===== src/rtl/clk50_rst_seq_pkg.sv =====
// Shared types and default constants for the clk50 reset sequencer.
// State encodings, retry-counter width and per-state reset pattern helper.
package clk50_rst_seq_pkg;

  typedef enum logic [2:0] {
    ST_PLL_RST    = 3'd0,
    ST_WAIT_LOCK  = 3'd1,
    ST_DDR_RST    = 3'd2,
    ST_WAIT_CALIB = 3'd3,
    ST_CHAN_RST   = 3'd4,
    ST_RUN        = 3'd5,
    ST_FAULT      = 3'd6
  } seq_state_e;

  localparam int unsigned RETRY_W                = 2;
  localparam int unsigned DEF_RST_CYCLES         = 16;
  localparam int unsigned DEF_LOCK_TIMEOUT       = 50000;
  localparam int unsigned DEF_CALIB_TIMEOUT      = 5000000;
  localparam int unsigned DEF_MAX_RETRIES        = 3;
  localparam int unsigned DEF_LOCK_STABLE_CYCLES = 8;
  localparam int unsigned DEF_CNT_W              = 24;

  typedef struct packed {
    logic pll;
    logic ddr;
    logic chan;
  } rst_vec_t;

  // Active-high reset pattern held while in a given state.
  function automatic rst_vec_t resets_for(seq_state_e s);
    rst_vec_t r;
    r = '1;
    case (s)
      ST_PLL_RST:    r = '{pll: 1'b1, ddr: 1'b1, chan: 1'b1};
      ST_WAIT_LOCK:  r = '{pll: 1'b0, ddr: 1'b1, chan: 1'b1};
      ST_DDR_RST:    r = '{pll: 1'b0, ddr: 1'b1, chan: 1'b1};
      ST_WAIT_CALIB: r = '{pll: 1'b0, ddr: 1'b0, chan: 1'b1};
      ST_CHAN_RST:   r = '{pll: 1'b0, ddr: 1'b0, chan: 1'b1};
      ST_RUN:        r = '{pll: 1'b0, ddr: 1'b0, chan: 1'b0};
      ST_FAULT:      r = '{pll: 1'b1, ddr: 1'b1, chan: 1'b1};
      default:       r = '1;
    endcase
    return r;
  endfunction

endpackage


===== src/rtl/clk50_reset_sequencer_if.sv =====
// Handshake and status bundle between the reset sequencer and board logic.
// master = sequencer side, slave = board / status-register side.
interface clk50_reset_sequencer_if;
  import clk50_rst_seq_pkg::*;

  logic               pll_locked;
  logic               ddr_calib_done;
  logic               soft_rst_req;
  logic               rst_pll;
  logic               rst_ddr;
  logic               rst_chan;
  logic               seq_done;
  logic               seq_fault;
  logic [2:0]         seq_state;
  logic [RETRY_W-1:0] retry_cnt;

  modport master (
    input  pll_locked,
    input  ddr_calib_done,
    input  soft_rst_req,
    output rst_pll,
    output rst_ddr,
    output rst_chan,
    output seq_done,
    output seq_fault,
    output seq_state,
    output retry_cnt
  );

  modport slave (
    output pll_locked,
    output ddr_calib_done,
    output soft_rst_req,
    input  rst_pll,
    input  rst_ddr,
    input  rst_chan,
    input  seq_done,
    input  seq_fault,
    input  seq_state,
    input  retry_cnt
  );

endinterface


===== src/rtl/sync_2ff.sv =====
// Two-flop synchronizer for a single asynchronous level, async active-low reset.
module sync_2ff (
  input  logic clk_i,
  input  logic rst_n_i,
  input  logic d_i,
  output logic q_o
);

  logic meta_q;
  logic sync_q;

  always_ff @(posedge clk_i or negedge rst_n_i) begin
    if (!rst_n_i) begin
      meta_q <= 1'b0;
      sync_q <= 1'b0;
    end else begin
      meta_q <= d_i;
      sync_q <= meta_q;
    end
  end

  assign q_o = sync_q;

endmodule


===== src/rtl/clk50_reset_sequencer.sv =====
// Steps clk50-domain logic out of reset: PLL, DDR controller, channel logic,
// with lock/calibration timeouts and bounded retry. Optional lock debounce:
// CLK50_RST_SEQ_LOCK_DEBOUNCE_EN.
module clk50_reset_sequencer
  import clk50_rst_seq_pkg::*;
#(
  parameter int unsigned PLL_RST_CYCLES     = DEF_RST_CYCLES,
  parameter int unsigned DDR_RST_CYCLES     = DEF_RST_CYCLES,
  parameter int unsigned CHAN_RST_CYCLES    = DEF_RST_CYCLES,
  parameter int unsigned LOCK_TIMEOUT       = DEF_LOCK_TIMEOUT,
  parameter int unsigned CALIB_TIMEOUT      = DEF_CALIB_TIMEOUT,
  parameter int unsigned MAX_RETRIES        = DEF_MAX_RETRIES,
  parameter int unsigned LOCK_STABLE_CYCLES = DEF_LOCK_STABLE_CYCLES,
  parameter int unsigned CNT_W              = DEF_CNT_W
) (
  input  logic                    clk50,
  input  logic                    rst_clk50_n,
  clk50_reset_sequencer_if.master seq_if
);

  localparam logic [CNT_W-1:0]   PLL_LAST   = CNT_W'(PLL_RST_CYCLES - 1);
  localparam logic [CNT_W-1:0]   DDR_LAST   = CNT_W'(DDR_RST_CYCLES - 1);
  localparam logic [CNT_W-1:0]   CHAN_LAST  = CNT_W'(CHAN_RST_CYCLES - 1);
  localparam logic [CNT_W-1:0]   LOCK_LAST  = CNT_W'(LOCK_TIMEOUT - 1);
  localparam logic [CNT_W-1:0]   CALIB_LAST = CNT_W'(CALIB_TIMEOUT - 1);
  localparam logic [RETRY_W-1:0] RETRY_MAX  = RETRY_W'(MAX_RETRIES);

  // Configuration sanity: every count must fit the shared timer, retries the counter.
  localparam longint unsigned CNT_RANGE = 64'd1 << CNT_W;
  localparam bit CFG_OK =
      (longint'(PLL_RST_CYCLES)     <= CNT_RANGE) && (PLL_RST_CYCLES  > 0) &&
      (longint'(DDR_RST_CYCLES)     <= CNT_RANGE) && (DDR_RST_CYCLES  > 0) &&
      (longint'(CHAN_RST_CYCLES)    <= CNT_RANGE) && (CHAN_RST_CYCLES > 0) &&
      (longint'(LOCK_TIMEOUT)       <= CNT_RANGE) && (LOCK_TIMEOUT    > 0) &&
      (longint'(CALIB_TIMEOUT)      <= CNT_RANGE) && (CALIB_TIMEOUT   > 0) &&
      (longint'(LOCK_STABLE_CYCLES) <= CNT_RANGE) && (LOCK_STABLE_CYCLES > 0) &&
      (MAX_RETRIES < (1 << RETRY_W));

  if (!CFG_OK) begin : g_cfg_check
    $error("clk50_reset_sequencer: parameter set does not fit CNT_W/RETRY_W");
  end

  logic lock_s;
  logic calib_s;
  logic lock_ok;

  sync_2ff u_sync_lock (
    .clk_i   (clk50),
    .rst_n_i (rst_clk50_n),
    .d_i     (seq_if.pll_locked),
    .q_o     (lock_s)
  );

  sync_2ff u_sync_calib (
    .clk_i   (clk50),
    .rst_n_i (rst_clk50_n),
    .d_i     (seq_if.ddr_calib_done),
    .q_o     (calib_s)
  );

  seq_state_e         state_q, state_d;
  logic [CNT_W-1:0]   timer_q, timer_d;
  logic [RETRY_W-1:0] retry_q, retry_d;
  rst_vec_t           rst_q,   rst_d;
  logic               done_q,  done_d;
  logic               fault_q, fault_d;
  logic               retry_req;

`ifdef CLK50_RST_SEQ_LOCK_DEBOUNCE_EN
  localparam logic [CNT_W-1:0] STABLE_LAST = CNT_W'(LOCK_STABLE_CYCLES - 1);

  logic [CNT_W-1:0] stable_q, stable_d;

  always_comb begin
    stable_d = '0;
    if (state_q == ST_WAIT_LOCK && lock_s) begin
      stable_d = stable_q + CNT_W'(1);
    end
  end

  always_ff @(posedge clk50 or negedge rst_clk50_n) begin
    if (!rst_clk50_n) begin
      stable_q <= '0;
    end else begin
      stable_q <= stable_d;
    end
  end

  assign lock_ok = lock_s && (stable_q == STABLE_LAST);
`else
  assign lock_ok = lock_s;
`endif

  always_comb begin
    state_d   = state_q;
    retry_d   = retry_q;
    retry_req = 1'b0;

    case (state_q)
      ST_PLL_RST: begin
        if (timer_q == PLL_LAST) state_d = ST_WAIT_LOCK;
      end
      ST_WAIT_LOCK: begin
        if (lock_ok)                    state_d   = ST_DDR_RST;
        else if (timer_q == LOCK_LAST)  retry_req = 1'b1;
      end
      ST_DDR_RST: begin
        if (!lock_s)                    retry_req = 1'b1;
        else if (timer_q == DDR_LAST)   state_d   = ST_WAIT_CALIB;
      end
      ST_WAIT_CALIB: begin
        if (!lock_s)                    retry_req = 1'b1;
        else if (timer_q == CALIB_LAST) retry_req = 1'b1;
        else if (calib_s)               state_d   = ST_CHAN_RST;
      end
      ST_CHAN_RST: begin
        if (!lock_s)                    retry_req = 1'b1;
        else if (timer_q == CHAN_LAST)  state_d   = ST_RUN;
      end
      ST_RUN: begin
        // Lock loss after a completed sequence starts afresh rather than retrying.
        if (!lock_s) begin
          state_d = ST_PLL_RST;
          retry_d = '0;
        end
      end
      ST_FAULT: state_d = ST_FAULT;
      default:  state_d = ST_PLL_RST;
    endcase

    if (retry_req) begin
      if (retry_q < RETRY_MAX) begin
        retry_d = retry_q + RETRY_W'(1);
        state_d = ST_PLL_RST;
      end else begin
        state_d = ST_FAULT;
      end
    end

    if (seq_if.soft_rst_req) begin
      state_d = ST_PLL_RST;
      retry_d = '0;
    end

    timer_d = (state_d != state_q || seq_if.soft_rst_req) ? '0 : timer_q + CNT_W'(1);
    rst_d   = resets_for(state_d);
    done_d  = (state_d == ST_RUN);
    fault_d = (state_d == ST_FAULT);
  end

  always_ff @(posedge clk50 or negedge rst_clk50_n) begin
    if (!rst_clk50_n) begin
      state_q <= ST_PLL_RST;
      timer_q <= '0;
      retry_q <= '0;
      rst_q   <= '1;
      done_q  <= 1'b0;
      fault_q <= 1'b0;
    end else begin
      state_q <= state_d;
      timer_q <= timer_d;
      retry_q <= retry_d;
      rst_q   <= rst_d;
      done_q  <= done_d;
      fault_q <= fault_d;
    end
  end

  assign seq_if.rst_pll   = rst_q.pll;
  assign seq_if.rst_ddr   = rst_q.ddr;
  assign seq_if.rst_chan  = rst_q.chan;
  assign seq_if.seq_done  = done_q;
  assign seq_if.seq_fault = fault_q;
  assign seq_if.seq_state = state_q;
  assign seq_if.retry_cnt = retry_q;

endmodule

===== src/flat_wrapper.sv =====
// flat-port wrapper written by rule: the top's interface ports become plain ports
module clk50_reset_sequencer_flat import clk50_rst_seq_pkg::*;
#(
  parameter int unsigned PLL_RST_CYCLES     = DEF_RST_CYCLES,
  parameter int unsigned DDR_RST_CYCLES     = DEF_RST_CYCLES,
  parameter int unsigned CHAN_RST_CYCLES    = DEF_RST_CYCLES,
  parameter int unsigned LOCK_TIMEOUT       = DEF_LOCK_TIMEOUT,
  parameter int unsigned CALIB_TIMEOUT      = DEF_CALIB_TIMEOUT,
  parameter int unsigned MAX_RETRIES        = DEF_MAX_RETRIES,
  parameter int unsigned LOCK_STABLE_CYCLES = DEF_LOCK_STABLE_CYCLES,
  parameter int unsigned CNT_W              = DEF_CNT_W
)
  (clk50, rst_clk50_n, seq_if_pll_locked, seq_if_ddr_calib_done, seq_if_soft_rst_req, seq_if_rst_pll, seq_if_rst_ddr, seq_if_rst_chan, seq_if_seq_done, seq_if_seq_fault, seq_if_seq_state, seq_if_retry_cnt);
  clk50_reset_sequencer_if seq_if_i ();
  input  logic clk50;
  input  logic rst_clk50_n;
  input wire logic [$bits(seq_if_i.pll_locked)-1:0] seq_if_pll_locked;
  input wire logic [$bits(seq_if_i.ddr_calib_done)-1:0] seq_if_ddr_calib_done;
  input wire logic [$bits(seq_if_i.soft_rst_req)-1:0] seq_if_soft_rst_req;
  output wire logic [$bits(seq_if_i.rst_pll)-1:0] seq_if_rst_pll;
  output wire logic [$bits(seq_if_i.rst_ddr)-1:0] seq_if_rst_ddr;
  output wire logic [$bits(seq_if_i.rst_chan)-1:0] seq_if_rst_chan;
  output wire logic [$bits(seq_if_i.seq_done)-1:0] seq_if_seq_done;
  output wire logic [$bits(seq_if_i.seq_fault)-1:0] seq_if_seq_fault;
  output wire logic [$bits(seq_if_i.seq_state)-1:0] seq_if_seq_state;
  output wire logic [$bits(seq_if_i.retry_cnt)-1:0] seq_if_retry_cnt;
  assign seq_if_i.pll_locked = seq_if_pll_locked;
  assign seq_if_i.ddr_calib_done = seq_if_ddr_calib_done;
  assign seq_if_i.soft_rst_req = seq_if_soft_rst_req;
  assign seq_if_rst_pll = seq_if_i.rst_pll;
  assign seq_if_rst_ddr = seq_if_i.rst_ddr;
  assign seq_if_rst_chan = seq_if_i.rst_chan;
  assign seq_if_seq_done = seq_if_i.seq_done;
  assign seq_if_seq_fault = seq_if_i.seq_fault;
  assign seq_if_seq_state = seq_if_i.seq_state;
  assign seq_if_retry_cnt = seq_if_i.retry_cnt;
  clk50_reset_sequencer #(.PLL_RST_CYCLES(PLL_RST_CYCLES), .DDR_RST_CYCLES(DDR_RST_CYCLES), .CHAN_RST_CYCLES(CHAN_RST_CYCLES), .LOCK_TIMEOUT(LOCK_TIMEOUT), .CALIB_TIMEOUT(CALIB_TIMEOUT), .MAX_RETRIES(MAX_RETRIES), .LOCK_STABLE_CYCLES(LOCK_STABLE_CYCLES), .CNT_W(CNT_W)) u_core (.clk50(clk50), .rst_clk50_n(rst_clk50_n), .seq_if(seq_if_i));
endmodule

===== config.mk =====
export PLATFORM = asap7
export DESIGN_NAME = clk50_reset_sequencer_flat
export DESIGN_NICKNAME = d
export VERILOG_FILES = /design/src/rtl/clk50_rst_seq_pkg.sv /design/src/rtl/clk50_reset_sequencer_if.sv /design/src/rtl/sync_2ff.sv /design/src/rtl/clk50_reset_sequencer.sv /design/src/flat_wrapper.sv
export SDC_FILE = /design/constraint.sdc
export NUM_CORES = 1
export LEC_CHECK = 0
export BUFFER_PORTS_ARGS = -buffer_cell BUFx2_ASAP7_75t_R
export CELL_PAD_IN_SITES_DETAIL_PLACEMENT = 0
export CELL_PAD_IN_SITES_GLOBAL_PLACEMENT = 1
export CORE_MARGIN = 0.5
export CORE_UTILIZATION = 46
export CORNER = TC
export CTS_BUF_LIST = BUFx8_ASAP7_75t_R BUFx16f_ASAP7_75t_R
export DETAILED_ROUTE_END_ITERATION = 6
export PLACE_DENSITY_LB_ADDON = 0.1
export SLEW_MARGIN = 30
export SYNTH_ARGS = -nofsm -noshare
export SYNTH_HDL_FRONTEND = slang
export SYNTH_SLANG_ARGS = --single-unit

===== constraint.sdc =====
# times in ps, capacitances in fF
create_clock -name clk50 -period 560 [get_ports clk50]
set_input_delay 112 -clock clk50 [delete_from_list [all_inputs] [get_ports clk50]]
set_output_delay 112 -clock clk50 [all_outputs]
set_load 2 [all_outputs]

== Word level (Yosys, flattened, before mapping) ==
Cells that the tools add are included.
Widths: inputs -> output; s select.

* Output and inout port bits: 10
* Input port bits: 5
* Bits in registers: 38

* Eq/ne operators: 16
* $lt $le $gt $ge: 1
* Reduce and logical (&&, ||, !) cells: 5
* $add $sub $neg: 2
* Mux-type cells: 27

{| class="wikitable"
|+ Operators with widths
! cell !! number
|-
| $mux 3 || 13
|-
| $add 24x1->24 const B || 1
|-
| $eq 24x16->1 const B || 1
|-
| $eq 24x23->1 const B || 1
|-
| $eq 24x4->1 const B || 1
|-
| $mux 24 || 1
|-
| $pmux 3 s7 || 1
|-
| $eq 3x3->1 const B || 6
|-
| $eq 3x2->1 const B || 4
|-
| $mux 2 || 5
|-
| $pmux 3 s3 || 1
|-
| $eq 3x1->1 const B || 2
|-
| $reduce_or 2->1 || 3
|-
| $mux 1 || 5
|-
| $logic_not 3->1 || 1
|-
| $ne 3x3->1 || 1
|-
| $pmux 1 s3 || 1
|-
| $add 2x1->2 const B || 1
|-
| $lt 2x2->1 const B || 1
|-
| $logic_or 1x1->1 || 1
|}

== Depth between registers and ports, before layout ==
Gate-level depths: netlist (run 1).

* Depth after elaboration: 9
* Depth in mapped cells: 11

== By module ==
Synthesis (run 1) repeated with hierarchy kept, for this count alone.

* Cell total of the unflattened synthesis: 226
* Area total of the unflattened synthesis: 33.097 sq um

{| class="wikitable"
|+ Modules (own cells, without submodules)
! module !! area an instance (sq um) !! cells each !! instances
|-
| clk50_reset_sequencer || 31.201 || 216 || 1
|-
| sync_2ff || 0.948 || 5 || 2
|}

== Least setup slack after synthesis (run 1) ==
OpenSTA, ideal clock, no wires.

* Path kind: flip-flop to flip-flop
* Start point: register u_core.timer_q[0]
* End point: register u_core.timer_q[23]
* Arrival: 461.2 ps
* Period minus slack after synthesis: 483.0 ps
* Setup time: 21.8 ps
* Cell stages (with the launch flop): 11
* Setup slack: 77.0 ps
* Path buffers: 2
* Cells stage by stage: DFFASRHQNx1 > OR5x1 > BUFx3 > OR4x1 > BUFx3 > OR4x1 > OR4x1 > OR3x1 > OR3x1 > XOR2x2 > AND4x2

* Longest elaborated chain between the ends: 9
* Elaborated cells on any way between the ends: 22
* Classes of those cells: add/sub (1); eq/ne (4); mux (16); reduce/logical (1)

{| class="wikitable"
|+ Ends and longest elaborated chain
! what !! line !! source
|-
| start, declared || clk50_reset_sequencer.sv:62 || <nowiki>logic [CNT_W-1:0] timer_q, timer_d;</nowiki>
|-
| start signal, assigned || clk50_reset_sequencer.sv:161 || <nowiki>timer_q <= timer_d;</nowiki>
|-
| $eq 24x4->1, or another cell as far along || clk50_reset_sequencer.sv:101, clk50_reset_sequencer.sv:109, clk50_reset_sequencer.sv:118 ||
|-
| $mux 3, or another cell as far along || clk50_reset_sequencer.sv:118 || <nowiki>else if (timer_q == CHAN_LAST) state_d = ST_RUN;</nowiki>
|-
| $mux 3, or another cell as far along || clk50_reset_sequencer.sv:117 || <nowiki>if (!lock_s) retry_req = 1'b1;</nowiki>
|-
| $pmux 3 s7 / $pmux 1 s3 (equally long branches) || clk50_reset_sequencer.sv:99 || <nowiki>case (state_q)</nowiki>
|-
| $mux 3 || clk50_reset_sequencer.sv:131 || <nowiki>if (retry_req) begin</nowiki>
|-
| $mux 3 || clk50_reset_sequencer.sv:140 || <nowiki>if (seq_if.soft_rst_req) begin</nowiki>
|-
| $ne 3x3->1 || clk50_reset_sequencer.sv:145 || <nowiki>timer_d = (state_d != state_q || seq_if.soft_rst_req) ? '0 : timer_q + CNT_W'(1);</nowiki>
|-
| $logic_or 1x1->1 || clk50_reset_sequencer.sv:145 ||
|-
| $mux 24 * || clk50_reset_sequencer.sv:145 ||
|-
| via u_core.timer_d[23] || clk50_reset_sequencer.sv:62 ||
|}

The timed path passes the listed nets; every way through them passes the cells marked *.

== Worst setup path after layout (run 1) ==
Same ends and word-level chain as after synthesis.

==> results.tsv, run 1 <==
stage	metric	value	unit
outcome	status	completed	
clock_tree	worstSkewPairLatency	47	ps
floorplan	start_util	0.470	
critical_path	r2r-start	u_core.timer_q[0]	
finish	n_antenna_cell	0	
global_route	grt_max_degree	39	
pwr	sw_frac_of_total	0.277	
critical_path	critical_path_peak_fanout	6	
timing	tightest_slew	173	ps
synthesis	synth.area.top_cells	DFFASRHQNx1 (47%), AND5x1 (5.7%), AND4x1 (5.0%), XOR2x2 (4.2%), NAND2x1 (3.4%)	
finish	layout.nets	255	
synthesis	synth_top_area_cell	DFFASRHQNx1	
placed_design	io_buffers	14	
timing	fmax	2.09	GHz
finish	top_register	u_core.timer_q	
timing	post-route-period-util	0.854	
floorplan	die_h	9.19	um
finish	area_growth	15.8	%
routing	routed_wl	529	um
pwr	seqPwrFrac	0.414	
critical_path	required	590	ps
floorplan	ios	15	
hold_path	hold_path_startpoint	u_core.u_sync_lock.meta_q	
routing	wl_per_cell	1.70	um
synthesis	ys_seq_area_frac	0.467	
timing	slew_headroom	0.460	
timing	final.setup_skew	2.55	ps
routing	dr.first_iter.drc_count	12	
pwr	p_sw	34.0	uW
routing	drc	0	
pwr	p_comb_frac	0.063	
clock_tree	ctsHoldBuffers	0	
clock_tree	cts_buffers	5	
timing	setup_viol	0	
finish	drive_gt1_frac	0.235	
synthesis	ys_types	30	
global_route	grt_pass1_vias	1886	
clock_tree	path_clk_slew	15	ps
clock_tree	clock-sinks	38	
floorplan	num_rows	30	
global_route	track_usage	0.0794	
floorplan	chipWidth	9.19	um
critical_path	critPathKind	flop to flop	
job	cap_violations	0	
pwr	power.density	3430	mW/mm2
clock_tree	cts_setup_buffers	0	
clock_tree	cts_max_path_buffers	2	
timing	min_period	478	ps
timing	rsz0062_at_grt	no	
synthesis	syn_area	30.9	um2
critical_path	crit_path_start_kind	flop	
synthesis	synth_cells	201	
pwr	max-vdd-ir-drop	0.000908	V
floorplan	core	65.6	um2
clock_tree	cts_tree	built	
placed_design	dp_hpwl	362	um
timing	whs	46.3	ps
placed_design	gp_congestion	0.550	
timing	tns	0	ps
clock_tree	cts-resized-gates	0	
critical_path	crit_arrival	508	ps
synthesis	ys_seq_elements	38	
synthesis	syn_area_per_cell	0.154	um2
placed_design	placedCellCount	303	
hold_path	hp-class	flop to flop	
synthesis	ys_warn_count	1	
routing	dr.pass1.iters	2	
timing	final_max_slew_viol_count	0	
critical_path	crit_start	u_core.timer_q[0]	
synthesis	synth_top_area_frac	0.467	
global_route	gr-total-overflow	0	
pwr	p_int	88.6	uW
pwr	p_leak	25.5	nW
timing	hold_violations	0	
critical_path	endpoint_kind	flop	
routing	ant_nets	0	
pwr	power_frac_clock	0.523	
global_route	grt_pass1_wl	878	um
finish	largest_reg_flops	24	
routing	num_vias	2108	
finish	stdcell_count	311	
clock_tree	h-tree-depth	2	
clock_tree	root_buffer	BUFx8	
routing	via_per_inst	6.78	
floorplan	dieArea	84.5	um2
[placed cells by master (no fill, tap or decap)]
cell type	netlist	layout
AND2x2	5	5
AND3x1	5	5
AND4x1	15	15
AND4x2	2	2
AND5x1	15	15
AO211x2	2	2
AO21x1	9	9
AO221x1	1	1
AOI211x1	2	2
AOI21x1	2	2
BUFx2	8	14
BUFx3	2	1
BUFx8	0	6
DFFASRHQNx1	38	38
INVx1	18	19
INVx2	0	1
MAJx2	1	1
NAND2x1	12	12
NOR2x1	8	8
NOR3x1	2	2
OA211x2	3	3
OA21x2	7	7
OA221x2	1	1
OAI21x1	8	8
OR2x2	4	4
OR3x1	10	10
OR4x1	5	5
OR5x1	2	2
TIEHIx1	1	38
XNOR2x1	1	1
XNOR2x2	4	4
XOR2x2	8	8
[power groups by stage]
stage	Sequential [mW]	Combinational [mW]	Clock [mW]
finish	0.0507	0.00774	0.0642
global route	0.0507	0.00826	0.0672
CTS	0.0507	0.00771	0.0649
detailed placement	0.0519	0.00769	0
global placement	0.0519	0.00773	0
floorplan	0.0515	0.00574	0
[critical path: stages, from the launching register on]
cell,delay (ps)
DFFASRHQNx1,81
OR5x1,74
OR4x1,48
OR4x1,53
OR4x1,55
OR3x1,45
OR3x1,35
XOR2x2,34
AND4x2,34
[layout make-up]
cell class / count / area (um2)
fillers: 374 / 29.9
multi-input cells: 134 / 14.9
flip-flops and latches: 38 / 14.4
well taps: 60 / 1.75
tie cells: 38 / 1.66
repair buffers: 15 / 1.11
clock buffers: 6 / 1.05
inverters: 18 / 0.787
clock inverters: 2 / 0.102
[cells by family after synthesis]
logic type                 count (synthesis)  synth area share
and+or+nand+nor                           85             0.273
DFF                                       38             0.467
AOI/OAI and AO/OA                         35             0.137
buffers and inverters                     28            0.0501
xor gates and xnor gates                  13            0.0680
adders and majority gates                  1           0.00425
other                                      1           0.00142
[per-stage QoR]
step	total power, mW	utilization	setup WS, ps	cell area (um2)
global placement	0.0596	0.527	81.0	34.6
floorplan	0.0573	-	77.0	32.5
detailed placement	0.0596	0.527	80.1	34.6
global route	0.126	0.545	70.3	35.7
CTS	0.123	0.545	80.8	35.7
finish	0.123	0.545	81.6	35.7
[synth_stat cells, drive strengths merged]
library cell,n
AND5,15
DFFASRHQN,38
NOR3,2
XNOR2,5
OA21,7
AO221,1
AND2,5
XOR2,8
OR4,5
AOI211,2
OR5,2
TIEHI,1
OA211,3
AOI21,2
NOR2,8
OAI21,8
OA221,1
AO211,2
OR3,10
AO21,9
AND4,17
MAJ,1
AND3,5
INV,18
OR2,4
NAND2,12
BUF,10
[path summary, 6_finish.rpt]
check                                             endpoint  slack (ps)  cells after the start
max in group asynchronous            u_core.seq_if.rst_ddr         394                      1
worst max-delay path                    u_core.timer_q[23]          82                      8
min in group asynchronous       u_core.seq_if.retry_cnt[1]          92                      1
worst max register to register          u_core.timer_q[23]          82                      8
worst min-delay path                u_core.u_sync_lock.q_o          46                      1
worst min register to register      u_core.u_sync_lock.q_o          46                      1
[layer usage]
| metal | vias up | global-route usage | wire length [um] |
|---|---|---|---|
| M2 | 1229 | 0.182 | 205 |
| M4 | 10 | 0.0211 | 29 |
| M6 | 0 | 0 | 0 |
| M7 | - | 0 | 0 |
| M3 | 79 | 0.165 | 287 |
| M5 | 0 | 0.0185 | 7 |
| M1 | 790 | - | - |
(Power assumes the default switching activity.)
==> run 2: changes to the inputs <==
--- a/config.mk
+++ b/config.mk
@@ -8,11 +8,13 @@
 export BUFFER_PORTS_ARGS = -buffer_cell BUFx2_ASAP7_75t_R
 export CELL_PAD_IN_SITES_DETAIL_PLACEMENT = 0
 export CELL_PAD_IN_SITES_GLOBAL_PLACEMENT = 1
+export CORE_ASPECT_RATIO = 1.2
 export CORE_MARGIN = 0.5
 export CORE_UTILIZATION = 46
 export CORNER = TC
 export CTS_BUF_LIST = BUFx8_ASAP7_75t_R BUFx16f_ASAP7_75t_R
 export DETAILED_ROUTE_END_ITERATION = 6
+export GPL_ROUTABILITY_DRIVEN = 0
 export PLACE_DENSITY_LB_ADDON = 0.1
 export SLEW_MARGIN = 30
 export SYNTH_ARGS = -nofsm -noshare
==> results.tsv, run 2 (synthesis results as in run 1) <==
stage	metric	value	unit
critical_path	cpMostUsedCell	OR4x1	
routing	top_layer	M5	
placed_design	dp_worst_setup_slack	82.1	ps
finish	top_register	u_core.timer_q	
clock_tree	cts_buffers	5	
critical_path	path_cells	OR5x1 > OR4x1 > OR4x1 > OR4x1 > OR3x1 > OR3x1 > XOR2x2 > AND4x2	
clock_tree	cts_setup_buffers	0	
timing	final.setup_skew	2.70	ps
finish	n_antenna_cell	0	
floorplan	dieArea	84.5	um2
critical_path	crit_buf_inv	0	
timing	post-route-period-util	0.858	
finish	final_core_utilization	0.545	
routing	wl_m4	39	um
placed_design	dp_hpwl	381	um
finish	final_cell_area	35.9	um2
global_route	gr-total-overflow	0	
timing	fmax	2.08	GHz
critical_path	critical_path_peak_fanout	6	
timing	hold_violations	0	
critical_path	worst_path_largest_cell_delay	82	ps
floorplan	start_util	0.468	
outcome	status	completed	
critical_path	endpoint_kind	flop	
finish	num-fill-cells	371	
clock_tree	root_buffer	BUFx8	
critical_path	path_delay_family	simple AND/OR/NAND/NOR gates	
job	cap_violations	0	
timing	whs	46.8	ps
floorplan	die_h	9.97	um
floorplan	num_rows	33	
timing	rsz0062_at_grt	no	
floorplan	ios	15	
finish	largest_reg_flops	24	
routing	drt-m2-wl	197	um
hold_path	hold_path_startpoint	u_core.u_sync_lock.meta_q	
finish	area_growth	16.3	%
pwr	power.density	3420	mW/mm2
clock_tree	ctsHoldBuffers	0	
routing	routed_wl	544	um
floorplan	chipWidth	8.48	um
routing	num_vias	2104	
timing	fin_ws	79.6	ps
timing	final_max_slew_viol_count	0	
critical_path	crit_start	u_core.timer_q[0]	
clock_tree	clock-sinks	38	
timing	tns	0	ps
global_route	grt_pass1_vias	1907	
routing	drc	0	
pwr	max-vdd-ir-drop	0.00129	V
pwr	total_power	123	uW
clock_tree	path_clk_slew	16	ps
critical_path	r2r-start	u_core.timer_q[0]	
finish	final_cell_mix	DFFASRHQNx1 (38), TIEHIx1 (38), INVx1 (19)	
critical_path	crit_path_start_kind	flop	
timing	min_period	480	ps
routing	wl_per_cell	1.72	um
timing	tightest_slew	174	ps
placed_design	placedCellCount	309	
floorplan	core	65.9	um2
clock_tree	cts-resized-gates	0	
hold_path	hp-class	flop to flop	
timing	setup_viol	0	
finish	stdcell_count	317	
critical_path	required	589	ps
finish	layout.nets	255	
routing	wl_m3	291	um
clock_tree	h-tree-depth	2	
clock_tree	worstSkewPairLatency	48	ps
pwr	p_leak	25.5	nW
global_route	grt_pass1_wl	890	um
global_route	track_usage	0.0847	
critical_path	crit_arrival	510	ps
routing	via_per_inst	6.64	
global_route	grt_max_degree	39	
finish	drive_gt1_frac	0.235	
routing	dr.pass1.iters	2	
timing	slew_headroom	0.457	
critical_path	critPathKind	flop to flop	
placed_design	io_buffers	14	
placed_design	post_dp_cell_area	34.8	um2
routing	ant_nets	0	
routing	dr.first_iter.drc_count	23	
critical_path	slowest_stage	DFFASRHQNx1	
clock_tree	cts_tree	built	
clock_tree	cts_max_path_buffers	2	
## run 2: cell counts in the layout (fill, tap and decap cells not counted)
Identical to the previous run, type by type.
## run 2: final timing paths
| check | cells past startpoint | to | slack, ps |
|---|---|---|---|
| min in group asynchronous | 1 | u_core.u_sync_lock.q_o | 91 |
| setup reg to reg | 8 | u_core.timer_q[23] | 80 |
| setup / recovery | 8 | u_core.timer_q[23] | 80 |
| hold / removal | 1 | u_core.u_sync_lock.q_o | 47 |
| hold reg to reg | 1 | u_core.u_sync_lock.q_o | 47 |
| max in group asynchronous | 1 | u_core.seq_if.rst_ddr | 387 |
## run 2: worst register-to-register path, stage by stage, from the launching register on
cell         delay, ps
DFFASRHQNx1         82
OR5x1               75
OR4x1               48
OR4x1               52
OR4x1               56
OR3x1               45
OR3x1               35
XOR2x2              34
AND4x2              34
## run 2: layer usage
metal,global-route usage,vias to the layer above
M2,0.183,1186
M4,0.0209,20
M5,0.0223,0
M1,-,790
M7,0,-
M3,0.185,108
M6,0,0
## run 2: report_power, final
group / internal, mW / total, mW / switching [mW]
combinational: 0.00222 / 0.00776 / 0.00553
sequential: 0.0492 / 0.0507 / 0.00147
clock: 0.0371 / 0.0642 / 0.0271
total: 0.0886 / 0.123 / 0.0341
## run 2: final cells by class
| class | instances | area [um2] | share of cell area |
|---|---|---|---|
| timing repair buffer | 15 | 1.11 | 0.0309 |
| clock buffer | 6 | 1.05 | 0.0292 |
| inverter | 18 | 0.787 | 0.0219 |
| sequential | 38 | 14.4 | 0.401 |
| clock inverter | 2 | 0.102 | 0.00284 |
| tap | 66 | 1.92 | 0.0536 |
| multi-input combinational | 134 | 14.9 | 0.414 |
| tie | 38 | 1.66 | 0.0463 |
==> run 3: changes to the inputs <==
--- a/config.mk
+++ b/config.mk
@@ -5,18 +5,17 @@
 export SDC_FILE = /design/constraint.sdc
 export NUM_CORES = 1
 export LEC_CHECK = 0
-export BUFFER_PORTS_ARGS = -buffer_cell BUFx2_ASAP7_75t_R
-export CELL_PAD_IN_SITES_DETAIL_PLACEMENT = 0
-export CELL_PAD_IN_SITES_GLOBAL_PLACEMENT = 1
+export CELL_PAD_IN_SITES_DETAIL_PLACEMENT = 2
+export CELL_PAD_IN_SITES_GLOBAL_PLACEMENT = 2
 export CORE_ASPECT_RATIO = 1.2
 export CORE_MARGIN = 0.5
-export CORE_UTILIZATION = 46
+export CORE_UTILIZATION = 44
 export CORNER = TC
 export CTS_BUF_LIST = BUFx8_ASAP7_75t_R BUFx16f_ASAP7_75t_R
 export DETAILED_ROUTE_END_ITERATION = 6
+export DONT_BUFFER_PORTS = 1
 export GPL_ROUTABILITY_DRIVEN = 0
 export PLACE_DENSITY_LB_ADDON = 0.1
-export SLEW_MARGIN = 30
 export SYNTH_ARGS = -nofsm -noshare
 export SYNTH_HDL_FRONTEND = slang
 export SYNTH_SLANG_ARGS = --single-unit
==> results.tsv, run 3 (synthesis results as in run 1) <==
stage	metric	value	unit
clock_tree	cts_max_path_buffers	2	
floorplan	die_h	10.2	um
pwr	power.density	3460	mW/mm2
timing	post-route-period-util	0.857	
routing	ant_nets	0	
global_route	use_m4	0.0236	
routing	via_per_inst	6.89	
finish	num-fill-cells	435	
global_route	grt_busiest_layer	M3	
critical_path	crit_path_start_kind	flop	
finish	area_growth	13.0	%
clock_tree	ctsHoldBuffers	0	
global_route	gr-total-overflow	0	
critical_path	reg2reg_depth	8	
finish	final_cell_mix	DFFASRHQNx1 (38), TIEHIx1 (38), INVx1 (19)	
routing	dr.first_iter.drc_count	65	
outcome	status	completed	
global_route	track_usage	0.0946	
global_route	m3_usage	0.219	
timing	fmax	2.08	GHz
timing	setup_viol	0	
timing	hold_violations	0	
finish	largest_reg_flops	24	
global_route	grt_pass1_wl	1.04	mm
clock_tree	path_clk_slew	15	ps
timing	rsz0062_at_grt	no	
global_route	grtUsagem2	0.193	
pwr	p_leak	23.8	nW
routing	routed_wl	632	um
routing	drc	0	
floorplan	core	67.4	um2
placed_design	dp_hpwl	456	um
critical_path	critPathKind	flop to flop	
clock_tree	cts-resized-gates	0	
critical_path	required	590	ps
floorplan	chipWidth	8.65	um
global_route	grt_max_degree	39	
timing	slew_headroom	0.712	
finish	top_register	u_core.timer_q	
timing	tns	0	ps
routing	num_vias	2088	
timing	whs	38.5	ps
clock_tree	cts_setup_buffers	0	
floorplan	dieArea	88.0	um2
clock_tree	root_buffer	BUFx8	
finish	drive_gt1_frac	0.190	
pwr	total_power	121	uW
finish	n_antenna_cell	0	
critical_path	endpoint_kind	flop	
floorplan	num_rows	33	
placed_design	io_buffers	0	
floorplan	start_util	0.458	
pwr	max-vdd-ir-drop	0.00106	V
critical_path	critical_path_peak_fanout	6	
finish	layout.nets	241	
clock_tree	cts_tree	built	
critical_path	crit_arrival	510	ps
routing	dr.pass1.iters	4	
global_route	grt_pass1_vias	2035	
timing	tightest_slew	92.3	ps
timing	final_max_slew_viol_count	0	
routing	wl_per_cell	2.09	um
hold_path	hp-class	input pin to asynchronous set/reset pin	
clock_tree	worstSkewPairLatency	47	ps
clock_tree	clock-sinks	38	
timing	final.setup_skew	2.15	ps
clock_tree	h-tree-depth	2	
job	cap_violations	0	
floorplan	ios	15	
clock_tree	cts_buffers	5	
timing	min_period	480	ps
-- run 3: cell types whose count changed in the layout (fill, tap and decap cells not counted) --
| cell | previous run | this run |
|---|---|---|
| BUFx2 | 14 | 0 |
-- run 3: where the power goes --
group / switching, mW / total [mW] / internal, mW
clock: 0.0267 / 0.0638 / 0.0371
sequential: 0.00151 / 0.0508 / 0.0493
combinational: 0.00405 / 0.00592 / 0.00185
-- run 3: through the flow --
stage | instance area (um2) | std cells | setup WS [ps] | utilization
CTS | 34.9 | 303 | 81.4 | 0.518
detailed placement | 33.7 | 295 | 79.3 | 0.501
floorplan | 32.5 | 238 | 77.0 | -
global placement | 33.7 | 295 | 87.2 | 0.501
global route | 34.9 | 303 | 67.9 | 0.518
finish | 34.9 | 303 | 79.9 | 0.518
-- run 3: per-layer routing --
| layer | wire length [um] | vias to the layer above |
|---|---|---|
| M4 | 32 | 15 |
| M1 | - | 763 |
| M5 | 12 | 0 |
| M2 | 226 | 1241 |
| M6 | 0 | 0 |
| M7 | 0 | - |
| M3 | 359 | 69 |
-- run 3: area by class of cell --
class	instances	area [um2]	area share
Multi-Input combinational cell	134	14.9	0.426
Clock inverter	2	0.102	0.00293
Inverter	18	0.787	0.0226
Sequential cell	38	14.4	0.413
Clock buffer	6	1.05	0.0301
Tap cell	66	1.92	0.0552
Tie cell	38	1.66	0.0476
Timing Repair Buffer	1	0.0875	0.00251
-- run 3: worst max-delay path, stage by stage (launching register included) --
cell and delay (ps):
DFFASRHQNx1 82, OR5x1 76, OR4x1 48, OR4x1 52
OR4x1 54, OR3x1 45, OR3x1 35, XOR2x2 35
AND4x2 34
-- run 3: path summary, 6_finish.rpt --
| check | startpoint | end | slack, ps |
|---|---|---|---|
| min in group clk50 | u_core.u_sync_lock.meta_q | u_core.u_sync_lock.q_o | 48 |
| max reg2reg | u_core.timer_q[0] | u_core.timer_q[23] | 80 |
| min | rst_clk50_n | u_core.seq_if.rst_chan | 39 |
| min reg2reg | u_core.u_sync_lock.meta_q | u_core.u_sync_lock.q_o | 48 |
| max in group asynchronous | rst_clk50_n | u_core.seq_if.rst_ddr | 501 |
| max | u_core.timer_q[0] | u_core.timer_q[23] | 80 |
